--- config.mk ---
export PLATFORM = asap7
export DESIGN_NAME = uart_tx
export DESIGN_NICKNAME = d
export VERILOG_FILES = /design/src/rtl/uart_tx.sv
export SDC_FILE = /design/constraint.sdc
export NUM_CORES = 1
export LEC_CHECK = 0
export BUFFER_PORTS_ARGS = -buffer_cell BUFx2_ASAP7_75t_R
export CORE_MARGIN = 0.75
export CORE_UTILIZATION = 40
export CORNER = TC
export CTS_CLUSTER_SIZE = 14
export DETAILED_ROUTE_END_ITERATION = 8
export PLACE_DENSITY = 0.62
export SLEW_MARGIN = 5
export SYNTH_ARGS = -nofsm -noshare
export SYNTH_HDL_FRONTEND = slang
export SYNTH_SLANG_ARGS = --single-unit
--- constraint.sdc ---
# times in ps, capacitances in fF
create_clock -name i_clk -period 370 [get_ports i_clk]
set_input_delay 37 -clock i_clk [delete_from_list [all_inputs] [get_ports i_clk]]
set_output_delay 37 -clock i_clk [all_outputs]
set_load 5 [all_outputs]
--- src/rtl/uart_tx.sv ---
// UART transmitter: 8-entry write FIFO feeding an 8N1, LSB-first serialiser.
// The baud period is DIV_CNT+1 clocks, and frames queued in the FIFO go out back-to-back.
module uart_tx #(
  parameter int                 DIV_WID = 10,
  parameter logic [DIV_WID-1:0] DIV_CNT = 10'd520,
  parameter int                 FIFO_AW = 3
) (
  input  logic       i_clk,
  input  logic       i_rst_n,
  input  logic [7:0] i_data,
  input  logic       i_dataen,
  output logic       o_full,
  output logic       o_empty,
  output logic       o_overflow,
  output logic       o_busy,
  output logic       o_uart_tx
);

  localparam int unsigned DEPTH = 1 << FIFO_AW;
  localparam logic [FIFO_AW:0] FULL_CNT = {1'b1, {FIFO_AW{1'b0}}};

  typedef enum logic [1:0] {S_IDLE, S_START, S_DATA, S_STOP} state_t;

  logic [7:0]         mem_q [DEPTH];
  logic [FIFO_AW-1:0] wptr_q, rptr_q;
  logic [FIFO_AW:0]   count_q, count_d;
  logic               full_q, empty_q, ovf_q;
  logic               push, pop;

  state_t             state_q, state_d;
  logic [DIV_WID-1:0] div_q, div_d;
  logic [2:0]         bitcnt_q, bitcnt_d;
  logic [7:0]         shift_q, shift_d;
  logic               tx_q, tx_d;
  logic               busy_q, busy_d;
  logic               div_zero;

  // The full flag is the registered one, so a pop on the same edge cannot rescue a write.
  assign push     = i_dataen & ~full_q;
  assign div_zero = (div_q == '0);

  always_comb begin
    count_d = count_q;
    case ({push, pop})
      2'b10:   count_d = count_q + (FIFO_AW+1)'(1);
      2'b01:   count_d = count_q - (FIFO_AW+1)'(1);
      default: count_d = count_q;
    endcase
  end

  always_ff @(posedge i_clk) begin
    if (push) mem_q[wptr_q] <= i_data;
  end

  always_ff @(posedge i_clk or negedge i_rst_n) begin
    if (!i_rst_n) begin
      wptr_q  <= '0;
      rptr_q  <= '0;
      count_q <= '0;
      full_q  <= 1'b0;
      empty_q <= 1'b1;
      ovf_q   <= 1'b0;
    end else begin
      if (push) wptr_q <= wptr_q + FIFO_AW'(1);
      if (pop)  rptr_q <= rptr_q + FIFO_AW'(1);
      count_q <= count_d;
      full_q  <= (count_d == FULL_CNT);
      empty_q <= (count_d == '0);
      ovf_q   <= i_dataen & full_q;
    end
  end

  always_ff @(posedge i_clk or negedge i_rst_n) begin
    if (!i_rst_n) begin
      state_q  <= S_IDLE;
      div_q    <= '0;
      bitcnt_q <= '0;
      shift_q  <= '0;
      tx_q     <= 1'b1;
      busy_q   <= 1'b0;
    end else begin
      state_q  <= state_d;
      div_q    <= div_d;
      bitcnt_q <= bitcnt_d;
      shift_q  <= shift_d;
      tx_q     <= tx_d;
      busy_q   <= busy_d;
    end
  end

  always_comb begin
    state_d  = state_q;
    div_d    = div_q;
    bitcnt_d = bitcnt_q;
    shift_d  = shift_q;
    tx_d     = tx_q;
    busy_d   = busy_q;
    pop      = 1'b0;
    case (state_q)
      S_IDLE: begin
        tx_d   = 1'b1;
        busy_d = 1'b0;
        if (!empty_q) begin
          pop     = 1'b1;
          shift_d = mem_q[rptr_q];
          div_d   = DIV_CNT;
          tx_d    = 1'b0;
          busy_d  = 1'b1;
          state_d = S_START;
        end
      end
      S_START: begin
        if (div_zero) begin
          div_d    = DIV_CNT;
          tx_d     = shift_q[0];
          bitcnt_d = '0;
          state_d  = S_DATA;
        end else begin
          div_d = div_q - DIV_WID'(1);
        end
      end
      S_DATA: begin
        if (div_zero) begin
          div_d = DIV_CNT;
          if (bitcnt_q != 3'd7) begin
            shift_d  = {1'b0, shift_q[7:1]};
            tx_d     = shift_q[1];
            bitcnt_d = bitcnt_q + 3'd1;
          end else begin
            tx_d    = 1'b1;
            state_d = S_STOP;
          end
        end else begin
          div_d = div_q - DIV_WID'(1);
        end
      end
      S_STOP: begin
        // Chain straight into the next start bit when more data is queued.
        if (div_zero) begin
          if (!empty_q) begin
            pop     = 1'b1;
            shift_d = mem_q[rptr_q];
            div_d   = DIV_CNT;
            tx_d    = 1'b0;
            state_d = S_START;
          end else begin
            busy_d  = 1'b0;
            state_d = S_IDLE;
          end
        end else begin
          div_d = div_q - DIV_WID'(1);
        end
      end
      default: state_d = S_IDLE;
    endcase
  end

  assign o_full     = full_q;
  assign o_empty    = empty_q;
  assign o_overflow = ovf_q;
  assign o_busy     = busy_q;
  assign o_uart_tx  = tx_q;

endmodule
==> results of run 1 <==
worst max-delay path by stage:
stage,from,to,slack (ps),depth (start not counted)
floorplan,div_q[6]$_DFF_PN0_,shift_q[5]$_DFFE_PN0P_,84,7
global placement,state_q[1]$_DFFE_PN0P_,shift_q[4]$_DFFE_PN0P_,62,6
detailed placement,state_q[1]$_DFFE_PN0P_,shift_q[3]$_DFFE_PN0P_,58,6
CTS,state_q[1]$_DFFE_PN0P_,shift_q[3]$_DFFE_PN0P_,50,6
global route,state_q[1]$_DFFE_PN0P_,shift_q[2]$_DFFE_PN0P_,39,6
finish,state_q[1]$_DFFE_PN0P_,shift_q[3]$_DFFE_PN0P_,47,6
power breakdown:
part	switching [uW]	internal, uW
registers	97.8	507
logic	158	214
clock network	120	93.6
total	376	815
routing by layer:
metal | share of wire | routed length [um] | global-route usage | vias to the layer above
M5 | 0.014 | 17 | 0.0154 | 0
M7 | 0 | 0 | 0 | -
M4 | 0.052 | 65 | 0.0179 | 16
M3 | 0.49 | 620 | 0.142 | 163
M1 | - | - | - | 1887
M6 | 0 | 0 | 0 | 0
M2 | 0.44 | 555 | 0.174 | 2669
state kept, by name, indices dropped and copies added (netlist names):
register,count
o_full,1
o_uart_tx,1
o_overflow,1
shift_q,8
count_q,4
bitcnt_q,3
wptr_q,3
o_busy,1
o_empty,1
mem_q,64
state_q,2
div_q,10
rptr_q,3
cells by family (layout without fill, tap and decap cells):
kind of cell	count (synthesis)	count (layout)	synth area share
flip-flops	102	102	0.445
AO/OA/AOI/OAI	151	151	0.223
other	1	38	0.000588
AND/OR/NAND/NOR	189	189	0.237
buffers and inverters	87	106	0.0684
XOR/XNOR	12	12	0.0261
synth_stat cells (2+ instances only):
cell,n
AND2x2,16
AND3x1,12
AND4x1,7
AND4x2,2
AND5x2,2
AO21x1,56
AO22x1,3
AO31x2,7
AO32x1,7
AOI21x1,3
BUFx2,22
BUFx3,5
BUFx6f,2
DFFASRHQNx1,38
DFFHQNx1,64
INVx1,57
NAND2x1,77
NOR2x1,50
NOR2x2,2
OA211x2,34
OA21x2,29
OAI21x1,8
OR2x2,2
OR3x1,7
OR4x1,2
OR5x1,7
XNOR2x2,11
stage by stage:
stage,hold WS (ps),utilization,power (uW)
after floorplan,10.3,-,958
after global placement,52.0,0.424,984
after detailed placement,52.6,0.424,988
after CTS,1.96,0.443,1200
after global routing,1.95,0.443,1240
final,4.86,0.443,1190
worst min-delay path: stages:
cell,delay [ps]
BUFx2,15
BUFx2,19
AND2x2,20
timing repair:
item | in CTS | in global routing
hold buffers | 13 | 0
endpoints found under the hold margin | 78 | 0
setup endpoints to repair | 0 | 0
area by class of cell:
class | count | area [um^2]
fill | 884 | 102
inverter | 57 | 2.49
timing repair buffer | 33 | 2.54
tie | 38 | 1.66
tap | 100 | 2.92
clock inverter | 4 | 0.875
multi-input combinational | 352 | 36.1
clock buffer | 12 | 1.63
sequential | 102 | 33.1
==> metrics.md, run 1 <==
| Metric | Value |
|---|---|
| Status | finished, final reports clean |
| R2R Setup Slk | 47 ps |
| Worst Path Arrival | 373 ps |
| Seq cells post-synth | 102 |
| CTS Buf Count | 9 |
| Die Wd | 15.1 um |
| Dpl ws | 57.5 ps |
| Number of global-route vias before repair | 4326 |
| Yosys top cell area share | 0.251 |
| Area growth from synthesis to layout | 9.39% |
| WHS Path Cells | 3 |
| Final period utilization | 0.873 |
| DR WL/cell | 1.80 um |
| HP Class | in -> reg |
| Most frequent cells in the layout | 77 x NAND2x1, 64 x DFFHQNx1, 57 x INVx1 |
| N_diodes | 0 |
| Setup CP Type | reg -> reg |
| Ys async rst share | 0.373 |
| Max-cap violations | 0 |
| Crit start category | flip-flop |
| Detailed Routing Iterations Pass 1 | 3 |
| Hold Crit Endpoint | o_overflow$_DFF_PN0_ |
| Maximum clock rate | 3100 MHz |
| Root Buffer | BUFx4 |
| CTS max path bufs | 2 |
| Starting density of the core | 0.405 |
| Row count | 50 |
| Placed cell areas | 77.9 um^2 |
| Cell taking the most area after synthesis | DFFHQNx1 |
| Detailed placement HPWL | 856 um |
| # IOs | 16 |
| R2R Path End | shift_q[3]$_DFFE_PN0P_ |
| Reg2Reg Depth | 6 |
| Die ar. | 229 um^2 |
| Top delay family on crit path | flip-flops |
| Worst path cell trace | OR2x2 > AO21x2 > AO32x1 > BUFx3 > NOR2x1 > AO31x2 |
| RSZ-0062 raised after global routing | false |
| Power per Cell Area | 14600 nW/um^2 |
| Post-synthesis cell count | 542 |
| Worst-margin pin slew | 159 ps |
| Worst reg2reg path startpoint | state_q[1]$_DFFE_PN0P_ |
| Port bufs | 15 |
| Vias per cell | 6.78 |
| Core Box Area | 184 um^2 |
| Setup TNS | 0 ps |
| Post-CTS Setup Bufs | 0 |
| CTS tree | built |
| Max-slew headroom | 0.505 |
| Gr usage total | 0.0717 |
| Fin nets | 604 |
| Count of warnings emitted by yosys | 1 |
| Post-Syn Area | 74.3 um^2 |
| Worst setup EP type | flip-flop |
| Design area | 81.3 um^2 |
| Setup violators final | 0 |
| Clock-pin slew of the registers on the worst-case setup and hold paths | 32 ps |
| Clock sink total | 102 |
| Largest net degree at the start of global routing | 37 |
| Top cells by area, synth | DFFHQNx1 25%, DFFASRHQNx1 19%, NAND2x1 9.1%, AO21x1 6.6%, NOR2x1 5.9% |
| Placed Cells | 669 |
| Worst path bufs/invs | 1 |
| Crit-path max cell delay | 103 ps |
| GRT Residual Overflow | 0 |
| Unique cell type count in the Yosys netlist | 37 |
| Die H | 15.1 um |
| Clock latency on the worst-skew pair | 68 ps |
| Iter 0 DRT Violations | 125 |
| Fraction of layout cells with a size suffix above 1 | 0.263 |
| WL final | 1.26 mm |
| First-pass GRT wire length | 2.12 mm |
| Worst EP required | 420 ps |
| Post-cts gate resize count | 0 |
| Worst vdd ir | 0.00338 V |
| RD Place Congestion | 0.535 |
| Worst setup margin | 47.1 ps |
| H-tree lvl count | 3 |
| Sequential area share after synthesis | 0.445 |
| Cell Count, Final, Fillers Out | 698 |
| Max Slew Vio Count | 0 |
| Hold Path Origin | i_dataen |
| Worst-case clock skew | 5.96 ps |
| Vias | 4735 |
| # DRC | 0 |
| Endpoints failing hold | 0 |
| Crit-path slowest cell | DFFASRHQNx1 |
| Average cell area after synthesis | 0.137 um^2 |
| Worst Path Max Fanout | 16 |
| Synth Flop Type | DFFHQNx1 |
| Final ANT Viol Nets | 0 |
| Fin crit period | 323 ps |
| Commonest non-fill, non-tap cell in the layout | NAND2x1 |
| Leak | 0.0648 uW |
(Power assumes the default switching activity.)
==> inputs of run 2 (changes only) <==
- CORE_UTILIZATION: 40 -> 60
- PLACE_DENSITY: 0.62 -> 0.83
==> run 2 against run 1 <==
- clock-buffer cell count rose by 2
- sequential share of layout area rose by 0.28 points
- first-iteration DRC count fell by 28%
- sequential cell count did not move
- wire length fell by 4.7%
- clock skew fell by 0.86 ps
- die area fell by 30%
- sequential power barely moved
==> metrics.md, run 2 (same netlist as run 1, synthesis figures left out) <==
| Metric | Value |
|---|---|
| Status | finished, final reports clean |
| Row count | 41 (-18%) |
| N_diodes | 0 (unchanged) |
| Largest net degree at the start of global routing | 39 (+5.4%) |
| Fin crit period | 321 ps (-1.81 ps) |
| Number of global-route vias before repair | 4259 (-1.5%) |
| Layout Utilization | 0.656 (+0.213) |
| Placed cell areas | 77.3 um^2 (-0.75%) |
| Detailed placement HPWL | 827 um (-3.4%) |
| Final period utilization | 0.868 (-0.00489) |
| # IOs | 16 (unchanged) |
| Vias | 4787 (+1.1%) |
| Setup CP Type | reg -> reg |
| Gr usage total | 0.0962 (+0.0245) |
| Maximum clock rate | 3110 MHz (+0.56%) |
| Crit start category | flip-flop |
| Setup TNS | 0 ps (unchanged) |
| Clock latency on the worst-skew pair | 67 ps (about the same) |
| Clock sink total | 102 (unchanged) |
| Commonest non-fill, non-tap cell in the layout | NAND2x1 |
| Top delay family on crit path | flip-flops |
| Design area | 80.8 um^2 (-0.68%) |
| Worst Path Arrival | 370 ps (-3 ps) |
| DR WL/cell | 1.77 um (-1.9%) |
| Crit-path max cell delay | 102 ps (about the same) |
| Worst reg2reg path startpoint | state_q[1]$_DFFE_PN0P_ |
| Worst setup EP type | flip-flop |
| Max-cap violations | 0 (unchanged) |
| Post-CTS Setup Bufs | 0 (unchanged) |
| Worst path bufs/invs | 1 (unchanged) |
| CTS Hold Buffers Added | 10 (-3) |
| Max reg flops | 64 (unchanged) |
| Biggest regs | mem_q: 64 flops, div_q: 10 flops, shift_q: 8 flops |
| Post-cts gate resize count | 0 (unchanged) |
| Reg2Reg Depth | 6 (unchanged) |
| WL final | 1.20 mm (-4.7%) |
| Fillcell total | 600 (-32%) |
| Detailed Routing Iterations Pass 1 | 3 (unchanged) |
| Iter 0 DRT Violations | 90 (-28%) |
| Root Buffer | BUFx4 |
| Port bufs | 15 (unchanged) |
| Die ar. | 160 um^2 (-30%) |
| Clock-pin slew of the registers on the worst-case setup and hold paths | 31 ps (about the same) |
| RSZ-0062 raised after global routing | false |
| Worst EP required | 419 ps (about the same) |
| R2R Path End | shift_q[1]$_DFFE_PN0P_ |
| Worst Path Max Fanout | 16 (unchanged) |
| Crit-path slowest cell | DFFASRHQNx1 |
| GRT Residual Overflow | 0 (unchanged) |
| Die H | 12.6 um (-17%) |
| Top reg by flops | mem_q |
| Fraction of layout cells with a size suffix above 1 | 0.260 (-0.00247) |
| Leak | 0.0656 uW (+1.1%) |
| Most frequent cells in the layout | 77 x NAND2x1, 64 x DFFHQNx1, 57 x INVx1 |
| Worst-case clock skew | 5.09 ps (-0.865 ps) |
| Power per Cell Area | 15200 nW/um^2 (+4.1%) |
| Final ANT Viol Nets | 0 (unchanged) |
| Area growth from synthesis to layout | 8.65% |
| CTS max path bufs | 2 (unchanged) |
| Setup violators final | 0 (unchanged) |
| Placed Cells | 651 (-2.7%) |
| Max-slew headroom | 0.484 (-0.0210) |
| Cell Count, Final, Fillers Out | 678 (-2.9%) |
| Worst-margin pin slew | 165 ps (+6.71 ps) |
| Die Wd | 12.6 um (-17%) |
| H-tree lvl count | 3 (unchanged) |
| RD Place Congestion | 0.574 (+7.4%) |
| Fin nets | 602 (-0.33%) |
| CTS tree | built |
| Max Slew Vio Count | 0 (unchanged) |
| R2R Setup Slk | 49 ps (+2 ps) |
| Core Box Area | 123 um^2 (-33%) |
| Worst vdd ir | 0.00893 V (+160%) |
| Vias per cell | 7.06 (+4.1%) |
| # DRC | 0 (unchanged) |
| Starting density of the core | 0.604 (+0.199) |
| First-pass GRT wire length | 1.99 mm (-6.0%) |
| CTS Buf Count | 9 (unchanged) |
| Endpoints failing hold | 0 (unchanged) |
| HP Class | in -> async |
| Worst path cell trace | OR2x2 > AO21x2 > AO32x1 > BUFx3 > NOR2x1 > AO31x2 |
[run 2: area by class of cell]
type,instances,area (um^2),area share
repair buffers,31,2.33,0.0289
tie cells,38,1.66,0.0206
clock inverters,2,0.131,0.00162
multi-input cells,352,36.1,0.447
inverters,57,2.49,0.0309
well taps,82,2.39,0.0296
clock buffers,14,2.55,0.0316
flip-flops and latches,102,33.1,0.409
[run 2: worst reg2reg max path, stage by stage (launching register included)]
cell         delay, ps
DFFASRHQNx1        102
OR2x2               41
AO21x2              38
AO32x1              36
BUFx3               39
NOR2x1              22
AO31x2              27
[run 2: worst max path at each step]
stage                            from                     end  slack (ps)  cells past startpoint
3_3_place_gp   state_q[1]$_DFFE_PN0P_  shift_q[3]$_DFFE_PN0P_          64                      6
6_report       state_q[1]$_DFFE_PN0P_  shift_q[1]$_DFFE_PN0P_          49                      6
2_1_floorplan      div_q[6]$_DFF_PN0_  shift_q[5]$_DFFE_PN0P_          84                      7
3_5_place_dp   state_q[1]$_DFFE_PN0P_  shift_q[3]$_DFFE_PN0P_          58                      6
5_1_grt        state_q[1]$_DFFE_PN0P_  shift_q[1]$_DFFE_PN0P_          40                      6
4_1_cts        state_q[1]$_DFFE_PN0P_  shift_q[3]$_DFFE_PN0P_          52                      6
[run 2: report_power, final]
group	internal [uW]	switching [uW]	leakage (uW)
logic	213	159	0.0404
clock network	142	109	0.00379
registers	508	99.8	0.0214
[run 2: routing by layer]
layer  GRT usage  wire length (um)
M2         0.226               470
M3         0.193               608
M4        0.0193                95
M5        0.0332                26
M6             0                 0
M7             0                 0
[run 2: metrics by stage]
stage          power (uW)  hold WS, ps  setup WS (ps)
3_5_place_dp          990         64.9           57.9
5_1_grt              1270         9.42           39.6
4_1_cts              1230         3.29           52.0
6_report             1230         10.2           48.9
3_3_place_gp          983         64.3           64.1
2_1_floorplan         958         10.3           83.8
